$ cat config.mk
export PLATFORM = ihp-sg13g2
export DESIGN_NAME = pc_unit_ras
export DESIGN_NICKNAME = d
export VERILOG_FILES = /design/src/rtl/pc_unit_ras.sv
export SDC_FILE = /design/constraint.sdc
export NUM_CORES = 1
export LEC_CHECK = 0
export BUFFER_PORTS_ARGS = -buffer_cell sg13g2_buf_2
export CORE_MARGIN = 20
export CORE_UTILIZATION = 45
export CTS_CLUSTER_DIAMETER = 100
export CTS_CLUSTER_SIZE = 6
export DETAILED_ROUTE_END_ITERATION = 8
export PLACE_DENSITY = 0.76
export SLEW_MARGIN = 5
export SYNTH_ARGS = -nofsm -noshare
export SYNTH_HDL_FRONTEND = slang
export SYNTH_SLANG_ARGS = --single-unit
$ cat constraint.sdc
create_clock -name clock -period 1.8 [get_ports clock]
set_clock_uncertainty 0.15 [all_clocks]
set_input_delay 0 -clock clock [delete_from_list [all_inputs] [get_ports clock]]
set_output_delay 0 -clock clock [all_outputs]
set_load 0.02 [all_outputs]
$ cat src/rtl/pc_unit_ras.sv
// Program counter with break/halt control and a circular return-address stack.
// Priority per edge: Reset > stall > break_req > resume (HALT) > ret > call > branch > sequential.
module pc_unit_ras #(
    parameter int unsigned WIDTH              = 32,
    parameter int unsigned DEPTH              = 4,
    parameter int unsigned STEP               = 4,
    parameter logic [WIDTH-1:0] RESET_VECTOR  = '0,
    parameter logic [WIDTH-1:0] BREAK_VECTOR  = '0
) (
    input  logic                       clock,
    input  logic                       Reset,
    input  logic                       stall,
    input  logic                       break_req,
    input  logic                       resume,
    input  logic                       branch_en,
    input  logic [WIDTH-1:0]           branch_target,
    input  logic                       call_en,
    input  logic                       ret_en,
    output logic [WIDTH-1:0]           pc_out,
    output logic                       halted,
    output logic [$clog2(DEPTH):0]     ras_count,
    output logic                       ras_overflow,
    output logic                       ras_underflow
);

    localparam int unsigned PW = $clog2(DEPTH);
    localparam int unsigned CW = PW + 1;

    typedef enum logic {S_RUN = 1'b0, S_HALT = 1'b1} state_t;

    state_t             state_q;
    logic [WIDTH-1:0]   pc_q;
    logic [WIDTH-1:0]   ras_q [DEPTH];
    logic [PW-1:0]      ptr_q;
    logic [CW-1:0]      count_q;
    logic               ovf_q;
    logic               unf_q;

    logic [WIDTH-1:0]   pc_seq_d;
    logic [PW-1:0]      top_idx_d;
    logic               ras_full_d;
    logic               ras_empty_d;

    // ptr_q is the next write slot; the newest entry sits just below it.
    assign pc_seq_d    = pc_q + WIDTH'(STEP);
    assign top_idx_d   = ptr_q - PW'(1);
    assign ras_full_d  = (count_q == CW'(DEPTH));
    assign ras_empty_d = (count_q == '0);

    always_ff @(posedge clock) begin
        if (Reset) begin
            state_q <= S_RUN;
            pc_q    <= RESET_VECTOR;
            ptr_q   <= '0;
            count_q <= '0;
            ovf_q   <= 1'b0;
            unf_q   <= 1'b0;
        end else if (!stall) begin
            if (break_req) begin
                state_q <= S_HALT;
                pc_q    <= BREAK_VECTOR;
                count_q <= '0;
            end else begin
                case (state_q)
                    S_HALT: begin
                        if (resume) state_q <= S_RUN;
                    end
                    default: begin
                        if (ret_en) begin
                            if (ras_empty_d) begin
                                pc_q  <= pc_seq_d;
                                unf_q <= 1'b1;
                            end else begin
                                pc_q    <= ras_q[top_idx_d];
                                ptr_q   <= top_idx_d;
                                count_q <= count_q - CW'(1);
                            end
                        end else if (call_en) begin
                            // A full stack wraps onto its oldest entry.
                            ras_q[ptr_q] <= pc_seq_d;
                            ptr_q        <= ptr_q + PW'(1);
                            pc_q         <= branch_target;
                            if (ras_full_d) ovf_q   <= 1'b1;
                            else            count_q <= count_q + CW'(1);
                        end else if (branch_en) begin
                            pc_q <= branch_target;
                        end else begin
                            pc_q <= pc_seq_d;
                        end
                    end
                endcase
            end
        end
    end

    assign pc_out        = pc_q;
    assign halted        = (state_q == S_HALT);
    assign ras_count     = count_q;
    assign ras_overflow  = ovf_q;
    assign ras_underflow = unf_q;

endmodule

Yosys cells after proc, flatten, opt, wreduce, memory -nomap -nowiden
Memories as Yosys holds them, arrays and structs flattened.
Index checks and enable logic that the tools add are counted.
{"block": "word_totals", "input_bits": 40, "reg_bits": 40, "ram_bits": 128, "word_cells": 54, "mem_count": 1, "out_inout_bits": 38}
{"memory": "ras_q", "depth": 4, "width": 32, "rd": 1, "rd_ports_with_merged_regs": 0, "write_ports": 1, "line": "33", "text": "logic [WIDTH-1:0] ras_q [DEPTH];"}
{"block": "op_classes", "reduce_logical": 8, "add_sub_neg": 5, "muxes": 25, "n_bitwise": 4, "eq_ne": 5}
{"cell": "2-to-1 mux 32 bit", "n": 6}
{"cell": "adder 32 x 3 -> 32 bit (second input constant)", "n": 1}
{"cell": "2-to-1 mux 3 bit", "n": 6}
{"cell": "AND reduction 5 bit", "n": 3}
{"cell": "2-to-1 mux 1 bit", "n": 10}
{"cell": "2-to-1 mux 2 bit", "n": 3}
{"cell": "!= test 3 bit (second input constant)", "n": 2}
{"cell": "AND reduction 6 bit", "n": 1}
{"cell": "!= test 2 bit (second input constant)", "n": 2}
{"cell": "NOT 1 bit", "n": 4}
{"cell": "adder 3 x 1 -> 3 bit (second input constant)", "n": 1}
{"cell": "equality test 3 bit (second input constant)", "n": 1}
{"cell": "logical NOT 3 bit", "n": 1}
{"cell": "nonzero test 3 bit", "n": 1}
{"cell": "subtractor 3 x 1 -> 3 bit (second input constant)", "n": 1}
{"cell": "adder 2 x 1 -> 2 bit (second input constant)", "n": 1}
{"cell": "AND reduction 2 bit", "n": 1}
{"cell": "nonzero test 2 bit", "n": 1}
{"cell": "subtractor 2 x 1 -> 2 bit (second input constant)", "n": 1}

Longest topological paths before layout
Gate-level depths: netlist of run 1.
{"block": "logic_depth", "word_depth": 7, "mapped_depth": 10, "depth_no_buf": 5}

Worst setup path before layout of run 1
Ideal clock, no wire load.
{"block": "synth_path", "kind": "register -> register", "from": "reg ptr_q[1]", "to": "reg pc_q[14] (netlist: pc_out[14])", "setup_ns": 0.136, "path_stages_with_launch": 7, "period_less_slack_ns": 1.591, "t_required_ns": 1.514, "path_buffers": 3, "setup_slack_ns": 0.209, "arrival_ns": 1.305, "path_cell_list": "dfrbpq_1 > buf_4 > buf_2 > buf_1 > mux4_1 > a221oi_1 > a221oi_1"}
{"block": "synth_via", "elab_chain_len": 6}
{"element": "start, declared", "line": "34", "text": "logic [PW-1:0] ptr_q;"}
{"element": "start signal, assigned", "line": "75", "text": "ptr_q <= top_idx_d;"}
{"element": "start signal, assigned", "line": "81", "text": "ptr_q <= ptr_q + PW'(1);"}
{"element": "subtractor 2 x 1 -> 2 bit", "line": "46", "text": "assign top_idx_d = ptr_q - PW'(1);"}
{"element": "memory read (4 x 32 bit)"}
{"element": "2-to-1 mux 32 bit", "line": "70", "text": "if (ras_empty_d) begin"}
{"element": "2-to-1 mux 32 bit", "line": "69", "text": "if (ret_en) begin"}
{"element": "2-to-1 mux 32 bit", "line": "64", "text": "case (state_q)"}
{"element": "2-to-1 mux 32 bit", "line": "59", "text": "if (break_req) begin"}
{"element": "end signal, assigned", "line": "71", "text": "pc_q <= pc_seq_d;"}
{"element": "end signal, assigned", "line": "74", "text": "pc_q <= ras_q[top_idx_d];"}
{"element": "end signal, assigned", "line": "82", "text": "pc_q <= branch_target;"}
{"element": "end, declared", "line": "32", "text": "logic [WIDTH-1:0] pc_q;"}
Every way passes these cells. The select of a mux whose other input is x is not followed.
A chain may end at the register's enable or synchronous reset.

Final worst setup path of run 1
{"block": "layout_path", "from": "reg pc_q[3] (netlist: pc_out[3])", "to": "mem ras_q[3][17]"}
{"block": "layout_via", "elab_chain_len": 1}
{"element": "adder 32 x 3 -> 32 bit", "line": "45", "text": "assign pc_seq_d = pc_q + WIDTH'(STEP);"}
{"element": "end, declared", "line": "33"}
Every way passes these cells.

==> reports/metrics.cfg, run 1 <==
[power_and_ir_drop]
peakVddDrop_uv = 9280
power.switching_mw = 1.84
power_report.internal_total_mw = 8.51
seqPwrFrac_pct = 54.3
p_per_area_mw_per_mm2 = 512
combPwrFrac_pct = 7.9
power_switching_share_pct = 17.8
report.power.total_mw = 10.4
p_leak_nw = 988
relative_contribution_of_the_clock_network_to_total_power_pct = 37.8

[timing]
layout_min_cycle_time_ns = 1.71
slew_headroom_pct = 83.6
tightest_slew_ns = 0.411
grt_setup_unrepaired = yes
final.period_utilization_pct = 95.0
smallest_hold_slack_ns = 0.0686
final-max-slew-violation-count = 0
final.setup.worst_slack_ns = 0.0905
finalSetupViolations = 0
fmaxAchievable_mhz = 585
timing_hold_violations_final = 0
drv_fanout = 1
finalSetupTns_ns = 0

[worst_setup_path]
worstPathArrival_ns = 1.80
cp_max_fo = 7
crit_start = pc_out[3]
setup.reg_to_reg.worst_slack_ns = 0.09
timing.critical_path.to = ras_q[3][17]
cp-start-kind = flip-flop
regToRegStartpoint = pc_out[3]
kind_of_end_point_of_the_critical_path = flip-flop
cp_data_required_time_ns = 1.89
path_class = flip-flop to flip-flop
r2r_cells = 9
timing.rr.end = ras_q[3][17]

[detailed_routing]
drt-wirelength-per-cell_um = 28.5
final_wirelength_um = 34900
post-route-drc-count = 0
detail_route.vias_per_cell = 6.19
vias = 7580
drt-pass1-iter-count = 5
drt_first_iter_violations = 465
antenna_left = 0

[status]
violations_in_the_final_reports = max-fanout violations
outcome = finished, violations left

[logic_synthesis]
postSynthRegisterBits = 168
synth_area_sq_mm = 0.0157
synth_area_per_cell_sq_um = 18.7
ys_types = 33
synthesis.yosys.warnings = 1
ys_top_cells_by_area = sg13g2_dfrbpq_1, sg13g2_mux4_1, sg13g2_o21ai_1
synth_flop_cell = sg13g2_dfrbpq_1
synth_cells = 842
yosysTopAreaCellShare_pct = 52.4
largest_area_contributor_in_the_synthesized_netlist = sg13g2_dfrbpq_1
yosysMostFrequentCell = sg13g2_dfrbpq_1
synth-seq-area-share_pct = 52.4
synth_common_cells = sg13g2_dfrbpq_1, sg13g2_o21ai_1, sg13g2_nand2_1, sg13g2_a21oi_1, sg13g2_buf_1

[floorplan]
chipHeight_um = 227
placement_rows = 48
well_tap_cell_count = 0
initial_core_utilization_pct = 46.5
pin_count = 78
fp.dieW_um = 227
coreArea_sq_mm = 0.0338
die_area_sq_mm = 0.0515

[layout]
antenna-diode-count = 0
ratio_of_cells_with_drive_above_1_in_the_final_layout_pct = 13.2
fin_nets = 1259
fin_cells = 1225
finalInstanceArea_sq_mm = 0.0202
finalCoreUtilization_pct = 59.9
area_growth_syn_to_layout_pct = 28.8

[cts]
clock_sinks = 168
numCtsBuffers = 49
htree_num_levels = 5
ctsLongestPathBuffers = 3
cts.clk_slew.worst_paths_ns = 0.03
tritoncts_clock_tree = done
insertion_delay_ns = 0.37
clock_root_buffer = sg13g2_buf_8

[place]
port-buffer-count = 77
dp_cells = 1118
placement.cell_area_sq_mm = 0.0179
detailedPlace.worstSlack_ns = -0.00525
detailedPlacementHpwl_um = 26200
globalplace.congestion = 0.505

[global_route]
first_global_vias = 7587
grt_antenna_before_repair = 0
grt_overflow_total = 0
grtUsageTotal_pct = 8.95
grt_start_max_net_pins = 17
grt_first_pass_wirelength_um = 52900

[run]
count_of_max_cap_constraint_violations = 0

[worst_hold_path]
hp-class = primary input to flip-flop

==> power by group through the flow <==
stage	combinational (mW)	sequential [mW]	clock (mW)
3_3_place_gp	0.724	5.65	0
3_5_place_dp	0.747	5.66	0
2_1_floorplan	0.504	5.64	0
6_report	0.820	5.63	3.91
5_1_grt	0.903	5.65	4.09
4_1_cts	0.809	5.62	3.93
==> repair_timing <==
action,CTS,global route
setup endpoints to repair,4,28
pin swaps,0,7
setup buffers,0,8
gates resized for setup,1,3
hold endpoints to repair,56,0
cloned,0,0
hold buffers,42,0
==> layout by cell type, fill, tap and decap left out, drive strengths merged <==
cell type | netlist | final
a21o | 10 | 10
a21oi | 70 | 70
a221oi | 35 | 35
a22oi | 5 | 5
and2 | 8 | 8
and3 | 3 | 3
and4 | 4 | 4
buf | 87 | 253
dfrbpq | 168 | 168
dlygate4sd3 | 0 | 42
inv | 19 | 27
mux2 | 31 | 31
mux4 | 32 | 32
nand2 | 71 | 71
nand2b | 4 | 4
nand3 | 39 | 39
nand3b | 2 | 2
nand4 | 11 | 11
nor2 | 62 | 62
nor2b | 10 | 10
nor3 | 28 | 28
nor4 | 12 | 12
o21ai | 88 | 88
or2 | 5 | 5
or3 | 4 | 4
or4 | 1 | 1
tiehi | 1 | 168
xnor2 | 21 | 21
xor2 | 11 | 11
==> layer usage <==
layer | vias up | GRT usage [%] | wire, um
Metal2 | 3479 | 22.6 | 18100
Metal1 | 3785 | - | -
Metal3 | 306 | 13.7 | 14600
Metal5 | - | 0 | 77
Metal4 | 10 | 0.581 | 2160
==> state kept, by name (all words and copies together), names as in the netlist <==
signal / count
pc_out: 32
ras_count: 3
ras_overflow: 1
halted: 1
ras_underflow: 1
ptr_q: 2
ras_q: 128
==> how the worst min path moves through the flow <==
stage	end	slack, ns	depth (start not counted)	startpoint
2_1_floorplan	halted	-0.0004	2	stall
3_3_place_gp	ptr_q[1]	0.09	2	Reset
3_5_place_dp	ptr_q[0]	0.10	2	Reset
4_1_cts	pc_out[29]	0.03	6	branch_en
5_1_grt	pc_out[10]	0.06	6	branch_en
6_report	pc_out[10]	0.07	6	branch_en
==> logic make-up after synthesis <==
kind of cell    count (synthesis)  share of synthesized area [%]
buf+inv                       106                           5.29
simple gates                  264                           14.5
xor+xnor                       32                           2.96
other cells                     1                         0.0462
flops                         168                           52.4
mux                            63                           11.3
compound gates                208                           13.5
==> area by class of cell <==
cell class / instances / area (sq um)
fill: 1679 / 13500
sequential: 168 / 8230
multi-input combinational: 567 / 6680
timing repair buffer: 246 / 2460
clock buffer: 49 / 1500
tie: 168 / 1220
inverter: 19 / 103
clock inverter: 8 / 43.5
==> critical path, stage by stage (launching register included) <==
cell and delay [ns]:
sg13g2_dfrbpq_1 0.25, sg13g2_nand4_1 0.16, sg13g2_buf_2 0.16, sg13g2_buf_1 0.14, sg13g2_nor4_2 0.20, sg13g2_buf_1 0.13, sg13g2_nand2_1 0.07, sg13g2_xor2_1 0.11
sg13g2_buf_2 0.12, sg13g2_o21ai_1 0.09
No activity file was read; power rests on OpenSTA's default activity.
==> inputs of run 2 (changes only) <==
Settings changed: ABC_AREA from default to 1.
==> reports/metrics.cfg, run 2 <==
[worst_setup_path]
cp_max_fo = 4
crit_start = pc_out[5]
cp-start-kind = flip-flop
kind_of_end_point_of_the_critical_path = flip-flop
r2r_cells = 17
cpPeakStageDelay_ns = 0.19
regToRegStartpoint = pc_out[5]
slowest_stage = sg13g2_dfrbpq_1
critPathMostFrequentCell = sg13g2_nor3_2
worstPathArrival_ns = 2.42
cp_data_required_time_ns = 1.89
path_class = flip-flop to flip-flop
path_cells = inv_2 > nor3_2 > nand4_1 > nor3_2 > nand4_1 > buf_2 > nor3_2 > nand3_1 > nor3_2 > nand3_1 > buf_4 > nor2_2 > buf_1 > nand2_2 > nand2b_1 > nand2_2 > a21oi_2

[layout]
largest_register = ras_q
area_growth_syn_to_layout_pct = 36.3
largest_register_ffs = 128
layout.filler_cells = 1620
seq_area_sq_mm = 0.00824
ratio_of_cells_with_drive_above_1_in_the_final_layout_pct = 18.7
mostFrequentLayoutCells = sg13g2_tiehi, sg13g2_dfrbpq_1, sg13g2_a21oi_1
multi_input_comb_area_sq_mm = 0.00591
fin_nets = 1369
final_common_cell = sg13g2_tiehi
antenna-diode-count = 0

[global_route]
grtUsageTotal_pct = 9.22
grt_antenna_before_repair = 0
global_route.usage.metal4_pct = 0.428
global_route.usage.metal3_pct = 12.9
grt_overflow_total = 0
grt_first_pass_wirelength_um = 52200
first_global_vias = 7763
global_route.peak_usage_layer = Metal2
gr-usage-metal2_pct = 25.0
grt_start_max_net_pins = 17

[worst_hold_path]
hp-class = primary input to flip-flop
hold_path_startpoint = Reset
min_path_cells = 3

[logic_synthesis]
synth_area_sq_mm = 0.0147
synth-seq-area-share_pct = 56.1
yosysMostFrequentCell = sg13g2_a21oi_1
synthesis.yosys.warnings = 1
largest_area_contributor_in_the_synthesized_netlist = sg13g2_dfrbpq_1
ys_types = 27
synth_area_per_cell_sq_um = 16.4
synth_cells = 894
ys_top_cells_by_area = sg13g2_dfrbpq_1, sg13g2_a21oi_1, sg13g2_nor2_1
synth_common_cells = sg13g2_a21oi_1, sg13g2_dfrbpq_1, sg13g2_nor2_1, sg13g2_buf_1, sg13g2_a22oi_1
synth_flop_cell = sg13g2_dfrbpq_1
yosysTopAreaCellShare_pct = 56.1
postSynthRegisterBits = 168

[detailed_routing]
vias = 7790
detail_route.vias_per_cell = 5.83
antenna_left = 0
final_wirelength_um = 33900
post-route-drc-count = 0
drt_first_iter_violations = 430
drt-wirelength-per-cell_um = 25.4
drt-pass1-iter-count = 4

[cts]
clock_sinks = 168
tritoncts_clock_tree = done
numCtsBuffers = 49
ctsLongestPathBuffers = 3
clock_root_buffer = sg13g2_buf_8
insertion_delay_ns = 0.37
htree_num_levels = 5
cts.clk_slew.worst_paths_ns = 0.03

[timing]
drv_fanout = 1
timing_hold_violations_final = 0
tightest_slew_ns = 0.293
grt_setup_unrepaired = yes
slew_headroom_pct = 88.3
smallest_hold_slack_ns = 0.0188
final.setup.worst_slack_ns = -0.525
final-max-slew-violation-count = 0
fmaxAchievable_mhz = 430
final.period_utilization_pct = 129
finalSetupViolations = 85
layout_min_cycle_time_ns = 2.32

[status]
violations_in_the_final_reports = max-fanout violations, negative setup slack
outcome = finished, violations left

[floorplan]
pin_count = 78
fp.dieW_um = 221
coreArea_sq_mm = 0.0321
die_area_sq_mm = 0.0487
chipHeight_um = 221
placement_rows = 47
well_tap_cell_count = 0
initial_core_utilization_pct = 45.8

[power_and_ir_drop]
power_report.internal_total_mw = 8.70
report.power.total_mw = 10.7
p_per_area_mw_per_mm2 = 533
relative_contribution_of_the_clock_network_to_total_power_pct = 36.6
power.switching_mw = 1.96
peakVddDrop_uv = 9740
p_leak_nw = 884
seqPwrFrac_pct = 54.9
combPwrFrac_pct = 8.6
power_switching_share_pct = 18.4

[place]
detailedPlacementHpwl_um = 24200
port-buffer-count = 77
globalplace.congestion = 0.495

[run]
count_of_max_cap_constraint_violations = 0

run 2: worst paths after layout:
check	endpoint	slack, ns
worst max-delay path	ras_q[3][29]	-0.52
worst min-delay path	ptr_q[0]	0.02
worst max register to register	ras_q[3][29]	-0.52
worst min register to register	ras_underflow	0.14
run 2: stage by stage:
step	TNS, ns	setup slack [ns]	area [sq um]	instances	util, %
after floorplan	-12.82	-0.476	15900	1061	-
after global placement	-17.74	-0.418	17200	1212	53.8
after detailed placement	-22.47	-0.495	17200	1212	53.8
after CTS	-35.85	-0.478	20000	1359	62.2
after global routing	-38.77	-0.712	20000	1336	62.4
final	-23.31	-0.525	20000	1336	62.4
run 2: worst max-delay path: cells and delay by family (launching register included):
family	cells	cell delay, ns
compound gates	1	0.08
buf+inv	4	0.35
flops	1	0.19
simple gates	12	1.42
run 2: layout make-up:
type                            count  share of cell area [%]
Clock inverter                      8                   0.218
Inverter                           59                    1.76
Timing Repair Buffer              284                    13.7
Multi-Input combinational cell    599                    29.5
Sequential cell                   168                    41.2
Tie cell                          168                    6.09
Clock buffer                       50                    7.55
run 2: repair_timing:
action	CTS	global route
setup buffers	46	21
gates resized for setup	32	55
endpoints found under the setup margin	78	120
hold buffers	43	0
pin swaps	6	17
endpoints found under the hold margin	42	0
run 2: logic make-up (layout without fill, tap and decap cells):
group                  after synthesis  after routing  share of synthesized area (%)
AND/OR/NAND/NOR                    290            290                           15.9
flip-flops                         168            168                           56.1
other                                1            168                         0.0494
AO/OA/AOI/OAI                      282            282                           19.2
multiplexers                        20             20                           2.47
XOR/XNOR                             7              7                          0.692
buffers and inverters              126            401                           5.66
run 2: power groups by stage:
stage / Clock (mW) / Sequential, mW / Combinational (mW)
2_1_floorplan: 0 / 5.86 / 0.484
3_3_place_gp: 0 / 5.87 / 0.764
3_5_place_dp: 0 / 5.88 / 0.788
4_1_cts: 3.93 / 5.84 / 0.870
5_1_grt: 4.09 / 5.88 / 1.01
6_report: 3.90 / 5.85 / 0.912
run 2: routing by layer:
layer   wire length, um  vias to the layer above  part of all wire (%)
Metal5                9                        -                 0.027
Metal4             2090                        3                   6.2
Metal3            13300                      305                    39
Metal2            18500                     3535                    55
Metal1                -                     3947                     -
==> inputs of run 3 (changes only) <==
Settings changed: CORE_UTILIZATION 45 to 40, PLACE_DENSITY 0.76 to 0.7, RECOVER_POWER from default to 100, SKIP_CTS_REPAIR_TIMING from default to 1.
==> reports/metrics.cfg, run 3 (synthesis results as in run 2) <==
[detailed_routing]
metal3_length_um = 14100
dr_wl_metal4_um = 1000
drt-wirelength-per-cell_um = 24.9
drt_first_iter_violations = 348
antenna_left = 0
post-route-drc-count = 0
vias = 7451
drt-metal2-wl_um = 17900
detail_route.vias_per_cell = 5.62
final_wirelength_um = 33000
drt-pass1-iter-count = 5

[worst_hold_path]
min_path_cells = 4
hp-class = primary input to flip-flop
hold_path_startpoint = branch_target[0]

[cts]
htree_num_levels = 5
tritoncts_clock_tree = done
clock_root_buffer = sg13g2_buf_8
cts.clk_slew.worst_paths_ns = 0.03
clock_sinks = 168
insertion_delay_ns = 0.37
numCtsBuffers = 49
ctsLongestPathBuffers = 3

[global_route]
grt_start_max_net_pins = 17
first_global_vias = 7466
grt_antenna_before_repair = 0
grtUsageTotal_pct = 7.86
grt_overflow_total = 0
grt_first_pass_wirelength_um = 49300

[worst_setup_path]
cp_data_required_time_ns = 1.90
path_class = flip-flop to flip-flop
cpPeakStageDelay_ns = 0.18
critical_path.n_buffers_inverters = 4
worstPathArrival_ns = 2.38
path_cells = inv_1 > nor3_2 > nand4_1 > nor3_2 > nand4_1 > buf_2 > nor3_2 > nand3_1 > nor3_2 > nand3_1 > buf_4 > buf_1 > nor3_2 > nand3_1 > nand2_2 > nand2_1 > a21oi_1
slowest_stage = sg13g2_dfrbpq_1
crit_cells = 17
cp-start-kind = flip-flop
critPathMostFrequentCell = sg13g2_nor3_2
crit_start = pc_out[5]
crit_path_max_delay_family = simple AND/OR/NAND/NOR gates
cp_max_fo = 5
regToRegStartpoint = pc_out[5]
r2r_cells = 17
kind_of_end_point_of_the_critical_path = flip-flop

[timing]
final-max-slew-violation-count = 0
finalSetupViolations = 65
drv_fanout = 1
final.setup.worst_slack_ns = -0.483
timing_hold_violations_final = 0
tightest_slew_ns = 0.350
grt_setup_unrepaired = yes
final.period_utilization_pct = 127
fmaxAchievable_mhz = 438
slew_headroom_pct = 86.0
layout_min_cycle_time_ns = 2.28

[floorplan]
coreArea_sq_mm = 0.0354
chipHeight_um = 232
initial_core_utilization_pct = 41.5
die_area_sq_mm = 0.0536
placement_rows = 49
fp.dieW_um = 232
pin_count = 78
well_tap_cell_count = 0

[power_and_ir_drop]
p_per_area_mw_per_mm2 = 534
p_leak_nw = 1090
peakVddDrop_uv = 11200

[layout]
largest_register = ras_q
layout.filler_cells = 1922
final_common_cell = sg13g2_tiehi
finalInstanceArea_sq_mm = 0.0199
fin_nets = 1358
ratio_of_cells_with_drive_above_1_in_the_final_layout_pct = 16.9
finalCoreUtilization_pct = 56.3
mostFrequentLayoutCells = sg13g2_tiehi, sg13g2_dfrbpq_1, sg13g2_buf_1
largest_register_ffs = 128
area_growth_syn_to_layout_pct = 35.7
antenna-diode-count = 0

[place]
port-buffer-count = 77
placement.cell_area_sq_mm = 0.0172
detailedPlacementHpwl_um = 24300
globalplace.congestion = 0.512

[run]
count_of_max_cap_constraint_violations = 0

[status]
violations_in_the_final_reports = max-fanout violations, negative setup slack
outcome = finished, violations left

## run 3: changes by cell type in the layout (fill, tap and decap cells not counted), moves of 2 or more
cell,previous run,this run
sg13g2_buf_1,129,136
sg13g2_buf_2,105,83
sg13g2_a21oi_1,142,133
sg13g2_inv_2,8,5
sg13g2_a21oi_2,30,39
sg13g2_nand2_1,33,43
sg13g2_dlygate4sd3_1,43,45
sg13g2_nand2_2,32,22
sg13g2_buf_4,3,5
sg13g2_inv_1,56,60
## run 3: metrics by stage
step / power [mW] / TNS, ns / cells / setup WS [ns] / hold slack, ns
after CTS: 10.6 / -21.50 / 1268 / -0.511 / -0.340
after global routing: 11.0 / -31.54 / 1325 / -0.637 / 0.0384
final: 10.6 / -22.37 / 1325 / -0.483 / 0.0598
after global placement: 6.63 / -16.21 / 1210 / -0.421 / 0.0554
after detailed placement: 6.66 / -20.87 / 1210 / -0.505 / 0.0591
after floorplan: 6.35 / -12.82 / 1061 / -0.476 / -0.0245
## run 3: final cells by class
class / instances / area (sq um) / area share [%]
sequential: 168 / 8230 / 41.3
inverter: 59 / 341 / 1.71
tie: 168 / 1220 / 6.12
timing repair buffer: 273 / 2660 / 13.3
multi-input combinational: 599 / 5920 / 29.7
clock inverter: 8 / 43.5 / 0.219
clock buffer: 50 / 1510 / 7.59
## run 3: path summary, 6_finish.rpt
path	to	slack, ns
setup reg to reg	pc_out[31]	-0.48
hold / removal	pc_out[0]	0.06
setup / recovery	pc_out[31]	-0.48
hold reg to reg	ras_overflow	0.15
## run 3: where the power goes
| group | total (mW) | switching (mW) | internal (mW) |
|---|---|---|---|
| Sequential | 5.84 | 0.167 | 5.67 |
| Clock | 3.91 | 1.26 | 2.65 |
| Combinational | 0.897 | 0.529 | 0.368 |
| Total | 10.6 | 1.95 | 8.69 |
## run 3: per-layer routing
metal / vias up / GRT usage, % / share of wire [%]
Metal4: 5 / 0.194 / 3.0
Metal1: 3918 / - / -
Metal3: 143 / 12.6 / 43
Metal5: - / 0 / 0.13
Metal2: 3385 / 19.3 / 54
## run 3: worst min-delay path, delay by kind of cell
family / cells / cell delay [ns]
AO/OA/AOI/OAI: 2 / 0.11
buffers and inverters: 2 / 0.43
